File: config.mk
export PLATFORM = asap7
export DESIGN_NAME = sys_exit_ctrl_flat
export DESIGN_NICKNAME = d
export VERILOG_FILES = /design/src/rtl/sys_exit_if.sv /design/src/rtl/sys_exit_ctrl.sv /design/src/flat_wrapper.sv
export SDC_FILE = /design/constraint.sdc
export NUM_CORES = 1
export LEC_CHECK = 0
export ABC_AREA = 0
export BUFFER_PORTS_ARGS = -buffer_cell BUFx2_ASAP7_75t_R
export CORE_ASPECT_RATIO = 0.6
export CORE_UTILIZATION = 41
export CORNER = WC
export CTS_CLUSTER_SIZE = 24
export DETAILED_ROUTE_END_ITERATION = 12
export PLACE_DENSITY = 0.72
export SETUP_SLACK_MARGIN = 2.0
export SLEW_MARGIN = 0
export SYNTH_ARGS = -nofsm -noshare
export SYNTH_HDL_FRONTEND = slang
export SYNTH_SLANG_ARGS = --single-unit
File: constraint.sdc
# times in ps, capacitances in fF
create_clock -name clk -period 615 [get_ports clk]
set_input_delay 92.25 -clock clk [delete_from_list [all_inputs] [get_ports clk]]
set_output_delay 92.25 -clock clk [all_outputs]
set_load 1 [all_outputs]
File: src/rtl/sys_exit_if.sv
// Exit request bus: per-source valid/code from requesters, one-hot grant back.
interface sys_exit_if #(
    parameter int unsigned XLEN = 32,
    parameter int unsigned NSRC = 4
);
    logic [NSRC-1:0]      req_valid_i;
    logic [NSRC*XLEN-1:0] req_code_i;
    logic [NSRC-1:0]      req_ready_o;

    // Requesters drive valid/code and observe the grant.
    modport master (
        output req_valid_i,
        output req_code_i,
        input  req_ready_o
    );

    // The exit controller samples requests and drives the grant.
    modport slave (
        input  req_valid_i,
        input  req_code_i,
        output req_ready_o
    );
endinterface

File: src/rtl/sys_exit_ctrl.sv
// End-of-run controller: arbitrates exit requests, runs a hang watchdog,
// waits a drain window and then raises a sticky exit flag with its code.
module sys_exit_ctrl #(
    parameter int unsigned    XLEN         = 32,
    parameter int unsigned    NSRC         = 4,
    parameter int unsigned    WDOG_CYCLES  = 20,
    parameter int unsigned    DRAIN_CYCLES = 4,
    parameter logic [XLEN-1:0] TIMEOUT_CODE = XLEN'('hDEAD)
) (
    input  logic                      clk,
    input  logic                      rstn,
    sys_exit_if.slave                 req,
    input  logic                      en_i,
    input  logic                      kick_i,
    output logic                      busy_o,
    output logic                      exit_o,
    output logic [XLEN-1:0]           exit_code_o,
    output logic [$clog2(NSRC+1)-1:0] exit_src_o,
    output logic                      timeout_o
);

    localparam int unsigned SW = $clog2(NSRC + 1);
    // Keep counters at least one bit wide when a feature is disabled.
    localparam int unsigned WW = (WDOG_CYCLES > 0) ? $clog2(WDOG_CYCLES + 1) : 1;
    localparam int unsigned DW = (DRAIN_CYCLES > 0) ? $clog2(DRAIN_CYCLES + 1) : 1;
    localparam logic [WW-1:0] WDOG_LAST  = WW'((WDOG_CYCLES > 0) ? WDOG_CYCLES - 1 : 0);
    localparam logic [DW-1:0] DRAIN_LAST = DW'((DRAIN_CYCLES > 0) ? DRAIN_CYCLES - 1 : 0);
    localparam logic          WDOG_ON    = (WDOG_CYCLES > 0);
    localparam logic          NO_DRAIN   = (DRAIN_CYCLES == 0);

    typedef enum logic [1:0] {
        StRun,
        StDrain,
        StDone
    } state_e;

    state_e            state_q, state_d;
    logic [WW-1:0]     wdog_q, wdog_d;
    logic [DW-1:0]     drain_q, drain_d;
    logic [XLEN-1:0]   code_q, code_d;
    logic [SW-1:0]     src_q, src_d;
    logic              timeout_q, timeout_d;

    logic              found;
    logic [NSRC-1:0]   grant;
    logic [SW-1:0]     win_src;
    logic [XLEN-1:0]   win_code;
    logic              decide;

    // Fixed-priority pick of the lowest-indexed valid request.
    always_comb begin
        found    = 1'b0;
        grant    = '0;
        win_src  = '0;
        win_code = '0;
        for (int unsigned i = 0; i < NSRC; i++) begin
            if (!found && req.req_valid_i[i]) begin
                found    = 1'b1;
                grant[i] = 1'b1;
                win_src  = SW'(i);
                win_code = req.req_code_i[i*XLEN +: XLEN];
            end
        end
    end

    // Grant is only offered while still running.
    always_comb begin
        req.req_ready_o = (state_q == StRun) ? grant : '0;
    end

    // Next-state: arbitration, watchdog and drain window.
    always_comb begin
        state_d   = state_q;
        wdog_d    = wdog_q;
        drain_d   = drain_q;
        code_d    = code_q;
        src_d     = src_q;
        timeout_d = timeout_q;
        decide    = 1'b0;
        unique case (state_q)
            StRun: begin
                if (found) begin
                    // A request beats a coincident watchdog expiry.
                    decide = 1'b1;
                    code_d = win_code;
                    src_d  = win_src;
                end else if (WDOG_ON && en_i && !kick_i && (wdog_q == WDOG_LAST)) begin
                    decide    = 1'b1;
                    code_d    = TIMEOUT_CODE;
                    src_d     = SW'(NSRC);
                    timeout_d = 1'b1;
                end else if (kick_i) begin
                    wdog_d = '0;
                end else if (WDOG_ON && en_i) begin
                    wdog_d = wdog_q + 1'b1;
                end
                if (decide) begin
                    drain_d = '0;
                    state_d = NO_DRAIN ? StDone : StDrain;
                end
            end
            StDrain: begin
                if (drain_q == DRAIN_LAST) begin
                    state_d = StDone;
                end else begin
                    drain_d = drain_q + 1'b1;
                end
            end
            StDone: begin
                state_d = StDone;
            end
            default: begin
                state_d = StRun;
            end
        endcase
    end

    // State and latched exit information.
    always_ff @(posedge clk or negedge rstn) begin
        if (!rstn) begin
            state_q   <= StRun;
            wdog_q    <= '0;
            drain_q   <= '0;
            code_q    <= '0;
            src_q     <= '0;
            timeout_q <= 1'b0;
        end else begin
            state_q   <= state_d;
            wdog_q    <= wdog_d;
            drain_q   <= drain_d;
            code_q    <= code_d;
            src_q     <= src_d;
            timeout_q <= timeout_d;
        end
    end

    // Flags decode straight from the state register, so they cannot glitch.
    always_comb begin
        busy_o      = (state_q == StDrain);
        exit_o      = (state_q == StDone);
        exit_code_o = code_q;
        exit_src_o  = src_q;
        timeout_o   = timeout_q;
    end

endmodule

File: src/flat_wrapper.sv
// flat-port wrapper written by rule: the top's interface ports become plain ports
module sys_exit_ctrl_flat 
#(
    parameter int unsigned    XLEN         = 32,
    parameter int unsigned    NSRC         = 4,
    parameter int unsigned    WDOG_CYCLES  = 20,
    parameter int unsigned    DRAIN_CYCLES = 4,
    parameter logic [XLEN-1:0] TIMEOUT_CODE = XLEN'('hDEAD)
)
  (clk, rstn, en_i, kick_i, busy_o, exit_o, exit_code_o, exit_src_o, timeout_o, req_req_valid_i, req_req_code_i, req_req_ready_o);
  sys_exit_if #(.XLEN(XLEN), .NSRC(NSRC)) req_i ();
  input  logic clk;
  input  logic rstn;
  input  logic en_i;
  input  logic kick_i;
  output logic busy_o;
  output logic exit_o;
  output logic [XLEN-1:0] exit_code_o;
  output logic [$clog2(NSRC+1)-1:0] exit_src_o;
  output logic timeout_o;
  input wire logic [$bits(req_i.req_valid_i)-1:0] req_req_valid_i;
  input wire logic [$bits(req_i.req_code_i)-1:0] req_req_code_i;
  output wire logic [$bits(req_i.req_ready_o)-1:0] req_req_ready_o;
  assign req_i.req_valid_i = req_req_valid_i;
  assign req_i.req_code_i = req_req_code_i;
  assign req_req_ready_o = req_i.req_ready_o;
  sys_exit_ctrl #(.XLEN(XLEN), .NSRC(NSRC), .WDOG_CYCLES(WDOG_CYCLES), .DRAIN_CYCLES(DRAIN_CYCLES), .TIMEOUT_CODE(TIMEOUT_CODE)) u_core (.clk(clk), .rstn(rstn), .req(req_i), .en_i(en_i), .kick_i(kick_i), .busy_o(busy_o), .exit_o(exit_o), .exit_code_o(exit_code_o), .exit_src_o(exit_src_o), .timeout_o(timeout_o));
endmodule
==> results_dict.tcl, run 1 <==
set metrics [dict create \
    crit_cells 3 \
    cp_max_fo 28 \
    tritoncts "done" \
    layout_commonest_cell "BUFx2" \
    die_w_um 15.8 \
    fin_crit_sh_pct 82.7 \
    final-seq-area_sq_um 17.4 \
    drv_slew 0 \
    criticalPathCategory "flip-flop to primary output" \
    final.min_clock_period_ps 509 \
    synthCells 356 \
    viasPerCell 7.14 \
    antenna_left 0 \
    critPathMostFrequentCell "AND2x2" \
    multi_input_area_sq_um 24.0 \
    netSwitchingFraction_pct 30.3 \
    end_kind "primary output" \
    hold_path.class "input pin to asynchronous set/reset pin" \
    max_slew.worst_pin.slew_ps 213 \
    hold_viol_final 0 \
    fin_hold_ws_ps 42.6 \
    slew_headroom_pct 33.4 \
    postCtsSetupRepairBufs 0 \
    first_global_vias 4141 \
    first_pass_iters 4 \
    fp.dieH_um 10.3 \
    power.leakage_nw 684 \
    p_per_area_nw_per_um2 1930 \
    grt_max_degree 34 \
    skew_ps 6.28 \
    start_kind "flip-flop" \
    preCtsSetupSlack_ps 110 \
    power_mw 0.120 \
    numCtsBuffers 5 \
    vias 4456 \
    r2r_cells 4 \
    r2r_setup_slack_ps 161 \
    path_cells "AND2x2 > AND2x2 > BUFx2" \
    rsz0062_at_grt "no" \
    ios 178 \
    gp_congestion 0.591 \
    start_util_pct 42.0 \
    arrival_ps 417 \
    pwr-share-comb_pct 26.5 \
    clk_path_buf_depth 2 \
    grt_util_all_layers_pct 10.3 \
    numClockSinks 46 \
    final_cell_mix "BUFx2 (187), INVx1 (51), DFFASRHQNx1 (46), TIEHIx1 (46), AO221x1 (30)" \
    path_buf_inv 1 \
    path_clk_slew_ps 36 \
    num-nets-final 700 \
    p_clk_share_pct 36.5 \
    core-area_sq_um 111 \
    routedWlPerCell_um 2.19 \
    layout_setup_ws_ps 106 \
    antenna_cells 0 \
    status "finished clean" \
    ir_drop_uv 713 \
    ys_seq_area_share_pct 37.4 \
    p_switching_mw 0.0364 \
    max_freq_ghz 1.97 \
    fillCellCount 622 \
    drive_above_1_share_pct 45.7 \
    cts_resized 0 \
    synth.distinct_cells 26 \
    cts-root-buf "BUFx4" \
    ys_seq_elements 46 \
    grt_first_pass_wirelength_um 2100 \
    cp_top_family "simple AND/OR/NAND/NOR gates" \
    rows 30 \
    area_growth_pct 33.4 \
    seq_power_share_pct 37.0 \
    htreeDepth 2 \
    place_hpwl_um 1080 \
    rr_startpoint "u_core.state_q[1]" \
    drv_cap 0 \
    die_area_sq_um 162 \
    synth.avg_cell_area_sq_um 0.131 \
    r2r_end "u_core.exit_code_o[6]" \
    required_ps 523 \
    setup_tns_ps 0 \
    clk_latency_ps 83 \
    ctsHoldBuffers 0 \
    ys.warnings.count 1 \
    portBuffers 177 \
    finalSetupViolations 0 \
    dr.first_iter.drc_count 178 \
    netlist_area_sq_um 46.6 \
    critPathSlowestCell "DFFASRHQNx1" \
    wirelength_um 1370 \
    grt_overflow_total 0 \
    internal-power_mw 0.0831 \
    drc 0 \
    max_stage_delay_ps 130 \
]
[per-layer routing]
metal	share of wire (%)	wire [um]	vias to the layer above	GRT usage, %
M2	38	515	2297	25.7
M7	0	0	-	0
M4	18	242	88	4.91
M1	-	-	1646	-
M3	39	528	425	17.2
M5	5.9	81	0	2.83
M6	0	0	0	0
[metrics by stage]
| step | area, sq um | utilization, % | cells |
|---|---|---|---|
| after CTS | 62.2 | 56.0 | 624 |
| final | 62.2 | 56.0 | 624 |
| after global routing | 62.2 | 56.0 | 624 |
| after floorplan | 48.6 | - | 401 |
| after global placement | 61.3 | 55.1 | 617 |
| after detailed placement | 61.3 | 55.1 | 617 |
[worst max path at each step]
stage,startpoint,end
after CTS,u_core.state_q[1],req_req_ready_o[2]
after floorplan,req_req_valid_i[1],u_core.drain_q[0]
final,u_core.state_q[1],req_req_ready_o[2]
after detailed placement,req_req_valid_i[1],u_core.exit_code_o[5]
after global routing,u_core.state_q[1],req_req_ready_o[3]
after global placement,req_req_valid_i[1],u_core.exit_code_o[5]
[registers in the layout (all words and copies together) (netlist names)]
| name | flops |
|---|---|
| u_core.drain_q | 3 |
| u_core.state_q | 2 |
| u_core.exit_src_o | 3 |
| u_core.exit_code_o | 32 |
| u_core.wdog_q | 5 |
| u_core.timeout_o | 1 |
[worst reg2reg max path: cells and delay by family, from the launching register on]
kind	cells	stage delay, ps
flip-flops	1	130
buffers and inverters	1	59
AO/OA/AOI/OAI	1	56
AND/OR/NAND/NOR	2	183
[cell usage after synthesis]
master        n  share of area (%)
AND4x1        9                2.0
BUFx6f        4                1.3
OAI21x1      14                3.5
AOI21x1      12                3.0
BUFx2        23                3.6
AND2x2       11                2.1
INVx1        52                4.9
NAND2x2       1               0.31
AND5x1        3               0.75
AND3x1       11                2.1
AO211x2       1               0.50
DFFASRHQNx1  46                 37
AO21x1       26                4.9
BUFx3         4               0.75
AO221x1      30                9.4
OR3x1         5               0.94
AO32x1       24                6.0
NAND2x1      16                3.0
OA21x2       25                5.5
AO22x1        5                1.4
OR2x2        22                4.1
NOR2x1        8                1.5
XOR2x2        1               0.34
AO21x2        1               0.22
BUFx12f       1               0.56
TIEHIx1       1              0.094
[cell type report]
class                           count  area share [%]
Multi-Input combinational cell    225            38.6
Sequential cell                    46            28.0
Timing Repair Buffer              188            22.2
Inverter                           52            3.68
Tie cell                           46            3.24
Tap cell                           60            2.81
Clock buffer                        7            1.48
[cell families after synthesis]
family	share of synthesized area, %
AO/OA/AOI/OAI	34.4
AND/OR/NAND/NOR	16.7
buffers and inverters	11.0
flip-flops	37.4
XOR/XNOR	0.344
other	0.0938
[power by group through the flow]
stage,clock network [mW],registers (mW),logic (mW)
floorplan,0,0.0459,0.0170
global placement,0,0.0459,0.0314
detailed placement,0,0.0459,0.0316
CTS,0.0445,0.0444,0.0317
global route,0.0463,0.0444,0.0336
finish,0.0439,0.0445,0.0318
(Power assumes the default switching activity.)
==> run 2: changes to the inputs <==
--- a/config.mk
+++ b/config.mk
@@ -12,7 +12,7 @@
 export CORNER = WC
 export CTS_CLUSTER_SIZE = 24
 export DETAILED_ROUTE_END_ITERATION = 12
-export PLACE_DENSITY = 0.72
+export PLACE_DENSITY = 0.75
 export SETUP_SLACK_MARGIN = 2.0
 export SLEW_MARGIN = 0
 export SYNTH_ARGS = -nofsm -noshare
==> constraint.sdc (replaced) <==
# times in ps, capacitances in fF
create_clock -name clk -period 435 [get_ports clk]
set_input_delay 65.25 -clock clk [delete_from_list [all_inputs] [get_ports clk]]
set_output_delay 65.25 -clock clk [all_outputs]
set_load 1 [all_outputs]
==> run 2 against run 1 <==
Effect of this change:
- routed wire length is 2.3% higher
- cell count is 2.1% higher
- sequential share of layout area is 0.53 points lower
- utilization is 1.1 points higher
- global-route usage hardly changed
- count of clock-buffer cells in the layout stayed put
- sequential cell count stayed put
- non-clock buffer count is 13 higher
- worst hold slack worse by 34 ps
- sequential power is 41% higher
- clock power is 13% higher
- combinational power is 46% higher
- critical endpoint is now busy_o
==> results_dict.tcl, run 2 (same netlist as run 1, synthesis figures left out) <==
set metrics [dict create \
    path_cells "INVx1 > NAND2x1 > INVx1 > BUFx2" \
    grt_overflow_total 0 \
    criticalPathCategory "flip-flop to primary output" \
    drv_slew 0 \
    numCtsBuffers 5 \
    critPathMostFrequentCell "INVx1" \
    fin_hold_ws_ps 8.41 \
    rr_startpoint "u_core.wdog_q[0]" \
    drv_cap 0 \
    largest_reg_flops 32 \
    grt_use_m2_pct 24.3 \
    use_m3_pct 18.8 \
    cts-root-buf "BUFx4" \
    final_area_sq_um 63.4 \
    final.min_clock_period_ps 424 \
    r2r_cells 6 \
    drive_above_1_share_pct 47.0 \
    clk_latency_ps 82 \
    final_util_pct 57.0 \
    finalSetupViolations 0 \
    max_stage_delay_ps 117 \
    wl_m4_um 216 \
    arrival_ps 359 \
    path_clk_slew_ps 37 \
    start_kind "flip-flop" \
    grt_util_all_layers_pct 10.3 \
    hold_path.class "input pin to asynchronous set/reset pin" \
    cp_top_family "buffers and inverters" \
    use_m4_pct 4.71 \
    dp_cells 630 \
    grt_first_pass_wirelength_um 2110 \
    final_cell_mix "BUFx2 (193), INVx1 (51), DFFASRHQNx1 (46), TIEHIx1 (46), AO221x1 (30)" \
    wl_m2_um 532 \
    setup_tns_ps 0 \
    path_buf_inv 3 \
    portBuffers 177 \
    cp_max_fo 5 \
    grt.busiest_layer "M2" \
    fin_crit_sh_pct 97.6 \
    skew_ps 4.65 \
    fp.dieH_um 10.3 \
    antenna_cells 0 \
    gp_congestion 0.581 \
    grt_max_degree 35 \
    first_pass_iters 3 \
    end_kind "primary output" \
    num-nets-final 713 \
    die_w_um 15.8 \
    first_global_vias 4301 \
    numClockSinks 46 \
    rows 30 \
    start_util_pct 42.0 \
    wirelength_um 1400 \
    critPathSlowestCell "DFFASRHQNx1" \
    htreeDepth 2 \
    ios 178 \
    max_freq_ghz 2.36 \
    preCtsSetupSlack_ps 23.8 \
    drc 0 \
    area_growth_pct 35.9 \
    slew_headroom_pct 42.7 \
    hold_viol_final 0 \
    rsz0062_at_grt "yes" \
    max_slew.worst_pin.slew_ps 183 \
    startpoint "u_core.state_q[0]" \
    fillCellCount 628 \
    ir_drop_uv 1070 \
    dpl_cell_area_sq_um 62.7 \
    power.leakage_nw 716 \
    required_ps 370 \
    place_hpwl_um 1110 \
    layout_commonest_cell "BUFx2" \
    antenna_left 0 \
    layoutNonFillerInstCount 637 \
    p_per_area_nw_per_um2 2500 \
    status "finished clean" \
    viasPerCell 7.19 \
    vias 4579 \
    crit_cells 4 \
    core-area_sq_um 111 \
    power_mw 0.159 \
    clk_path_buf_depth 2 \
    die_area_sq_um 162 \
    r2r_setup_slack_ps 25 \
    tritoncts "done" \
    dr.first_iter.drc_count 116 \
    layout_setup_ws_ps 10.5 \
    routedWlPerCell_um 2.19 \
    m3WireLength_um 582 \
]
run 2: cell count changes in the layout (fill, tap and decap cells not counted), sizes merged:
cell / change
BUF: +13
run 2: worst paths after layout:
kind	to
worst max-delay path	busy_o
worst min-delay path	u_core.exit_code_o[10]
worst max register to register	u_core.exit_code_o[19]
max in group asynchronous	u_core.exit_code_o[16]
min in group clk	u_core.exit_code_o[23]
worst min register to register	u_core.exit_code_o[12]
run 2: layer usage:
metal | vias to the layer above | share of wire [%]
M1 | 1672 | -
M2 | 2420 | 38
M3 | 403 | 42
M4 | 84 | 15
M5 | 0 | 4.8
M6 | 0 | 0
M7 | - | 0
run 2: timing repair:
| action | CTS | global route |
|---|---|---|
| endpoints found under the setup margin | 0 | 1 |
| hold buffers | 0 | 0 |
| setup buffers | 0 | 0 |
| gates resized for setup | 0 | 1 |
| endpoints found under the hold margin | 0 | 0 |
run 2: report_power, final:
group,internal [mW],switching (mW)
logic,0.0245,0.0212
registers,0.0627,0.0000471
clock network,0.0198,0.0297
total,0.107,0.0510
run 2: final cells by class:
class	instances	area (sq um)	area share, %
flip-flops and latches	46	17.4	27.5
tie cells	46	2.01	3.18
multi-input cells	225	24.0	37.9
clock buffers	7	0.656	1.04
repair buffers	201	15.2	24.0
well taps	60	1.75	2.76
inverters	52	2.29	3.61
==> run 3: changes to the inputs <==
--- a/config.mk
+++ b/config.mk
@@ -10,9 +10,11 @@
 export CORE_ASPECT_RATIO = 0.6
 export CORE_UTILIZATION = 41
 export CORNER = WC
+export CTS_CLUSTER_DIAMETER = 40
 export CTS_CLUSTER_SIZE = 24
 export DETAILED_ROUTE_END_ITERATION = 12
 export PLACE_DENSITY = 0.75
+export REMOVE_ABC_BUFFERS = 1
 export SETUP_SLACK_MARGIN = 2.0
 export SLEW_MARGIN = 0
 export SYNTH_ARGS = -nofsm -noshare
==> run 3 against run 2 <==
Effect of this change:
- worst setup slack better by 2.6 ps
- count of clock-buffer cells in the layout unchanged
- via count down 1.5%
- non-clock buffer count unchanged
- cell count is the same
- fmax rose by 0.63%
- sequential share of layout area decreased by 0.051 points
- critical path type unchanged
==> results_dict.tcl, run 3 (same netlist as run 1, synthesis figures left out) <==
set metrics [dict create \
    path_cells "AND2x6 > BUFx2 > AND2x2 > BUFx2" \
    required_ps 370 \
    largest_reg_flops 32 \
    fin_hold_ws_ps 21.4 \
    antenna_left 0 \
    place_hpwl_um 1100 \
    slew_headroom_pct 53.1 \
    drc 0 \
    preCtsSetupSlack_ps 31.4 \
    ios 178 \
    rr_startpoint "u_core.wdog_q[0]" \
    vias 4511 \
    p_per_area_nw_per_um2 2680 \
    portBuffers 177 \
    hold_path.class "input pin to asynchronous set/reset pin" \
    clk_latency_ps 81 \
    numClockSinks 46 \
    die_area_sq_um 162 \
    final_util_pct 57.1 \
    die_w_um 15.8 \
    fp.dieH_um 10.3 \
    antenna_cells 0 \
    wirelength_um 1390 \
    num-nets-final 713 \
    drive_above_1_share_pct 47.0 \
    drv_cap 0 \
    first_global_vias 4382 \
    layout_commonest_cell "BUFx2" \
    routedWlPerCell_um 2.18 \
    fillCellCount 624 \
    criticalPathCategory "flip-flop to primary output" \
    finalSetupViolations 0 \
    core-area_sq_um 111 \
    max_freq_ghz 2.37 \
    cts-root-buf "BUFx4" \
    hold_viol_final 0 \
    r2r_cells 6 \
    grt_max_degree 35 \
    gp_congestion 0.586 \
    critPathSlowestCell "DFFASRHQNx1" \
    grt_first_pass_wirelength_um 2140 \
    layout_setup_ws_ps 13.2 \
    rsz0062_at_grt "yes" \
    fin_crit_sh_pct 97.0 \
    r2r_setup_slack_ps 39 \
    critPathMostFrequentCell "BUFx2" \
    status "finished clean" \
    tritoncts "done" \
    path_clk_slew_ps 38 \
    max_stage_delay_ps 115 \
    numCtsBuffers 5 \
    power_mw 0.170 \
    grt_util_all_layers_pct 10.5 \
    final.min_clock_period_ps 422 \
    drv_slew 0 \
    power.leakage_nw 721 \
    r2r_end "u_core.exit_code_o[18]" \
    max_slew.worst_pin.slew_ps 150 \
    dr.first_iter.drc_count 115 \
    final_cell_mix "BUFx2 (193), INVx1 (51), DFFASRHQNx1 (46), TIEHIx1 (46), AO221x1 (30)" \
    skew_ps 5.53 \
    viasPerCell 7.08 \
    rows 30 \
    cp_max_fo 8 \
    first_pass_iters 4 \
    start_kind "flip-flop" \
    arrival_ps 357 \
    clk_path_buf_depth 2 \
    grt_overflow_total 0 \
    htreeDepth 2 \
    start_util_pct 42.0 \
    ir_drop_uv 1320 \
    area_growth_pct 36.2 \
    end_kind "primary output" \
]
-- run 3: cell types whose count changed in the layout (fill, tap and decap cells not counted) --
cell    change
BUFx5       +1
BUFx6f      -3
AND2x4      -1
BUFx10      +2
AND2x6      +1
-- run 3: metal layers --
layer  up-vias  routed length [um]  GRT usage (%)
M7           -                   0              0
M6           0                   0              0
M5           0                  52           2.15
M4          63                 277           6.25
M3         429                 555           18.8
M2        2347                 502           24.2
M1        1672                   -              -
-- run 3: area by class of cell --
type | count | area (sq um) | share of cell area, %
multi-input combinational | 225 | 24.1 | 37.9
sequential | 46 | 17.4 | 27.5
timing repair buffer | 201 | 15.0 | 23.6
inverter | 52 | 2.29 | 3.61
tie | 46 | 2.01 | 3.17
tap | 60 | 1.75 | 2.76
clock buffer | 7 | 0.919 | 1.45
-- run 3: critical path: cells and delay by family (launching register included) --
family                 cells  cell delay (ps)
buffers and inverters      2               72
DFF                        1              115
and+or+nand+nor            2               88
-- run 3: power breakdown --
group	total [mW]	switching (mW)	internal, mW
Clock	0.0613	0.0299	0.0314
Combinational	0.0458	0.0210	0.0242
Sequential	0.0628	0.0000523	0.0626
Total	0.170	0.0509	0.118
-- run 3: worst max-delay path by stage --
stage                            start              endpoint  cells past startpoint
finish               u_core.state_q[0]    req_req_ready_o[2]                      4
global route         u_core.state_q[0]                busy_o                      4
CTS                  u_core.state_q[0]    req_req_ready_o[2]                      4
detailed placement  req_req_valid_i[1]  u_core.exit_src_o[0]                      7
global placement    req_req_valid_i[1]     u_core.drain_q[0]                      7
floorplan           req_req_valid_i[2]     u_core.drain_q[0]                      5
-- run 3: metrics by stage --
stage	cell area (sq um)	instances	TNS, ps
after floorplan	45.7	369	-1426
after global placement	62.1	626	0
after detailed placement	62.1	626	0
after CTS	63.5	637	0
after global routing	63.5	637	-1.41
final	63.5	637	0
-- run 3: what timing repair did --
action / CTS / global route
resized for setup: 2 / 0
pin swaps: 1 / 0
setup buffers: 3 / 0
endpoints found under the hold margin: 4 / 0
endpoints found under the setup margin: 1 / 1
hold buffers: 1 / 0
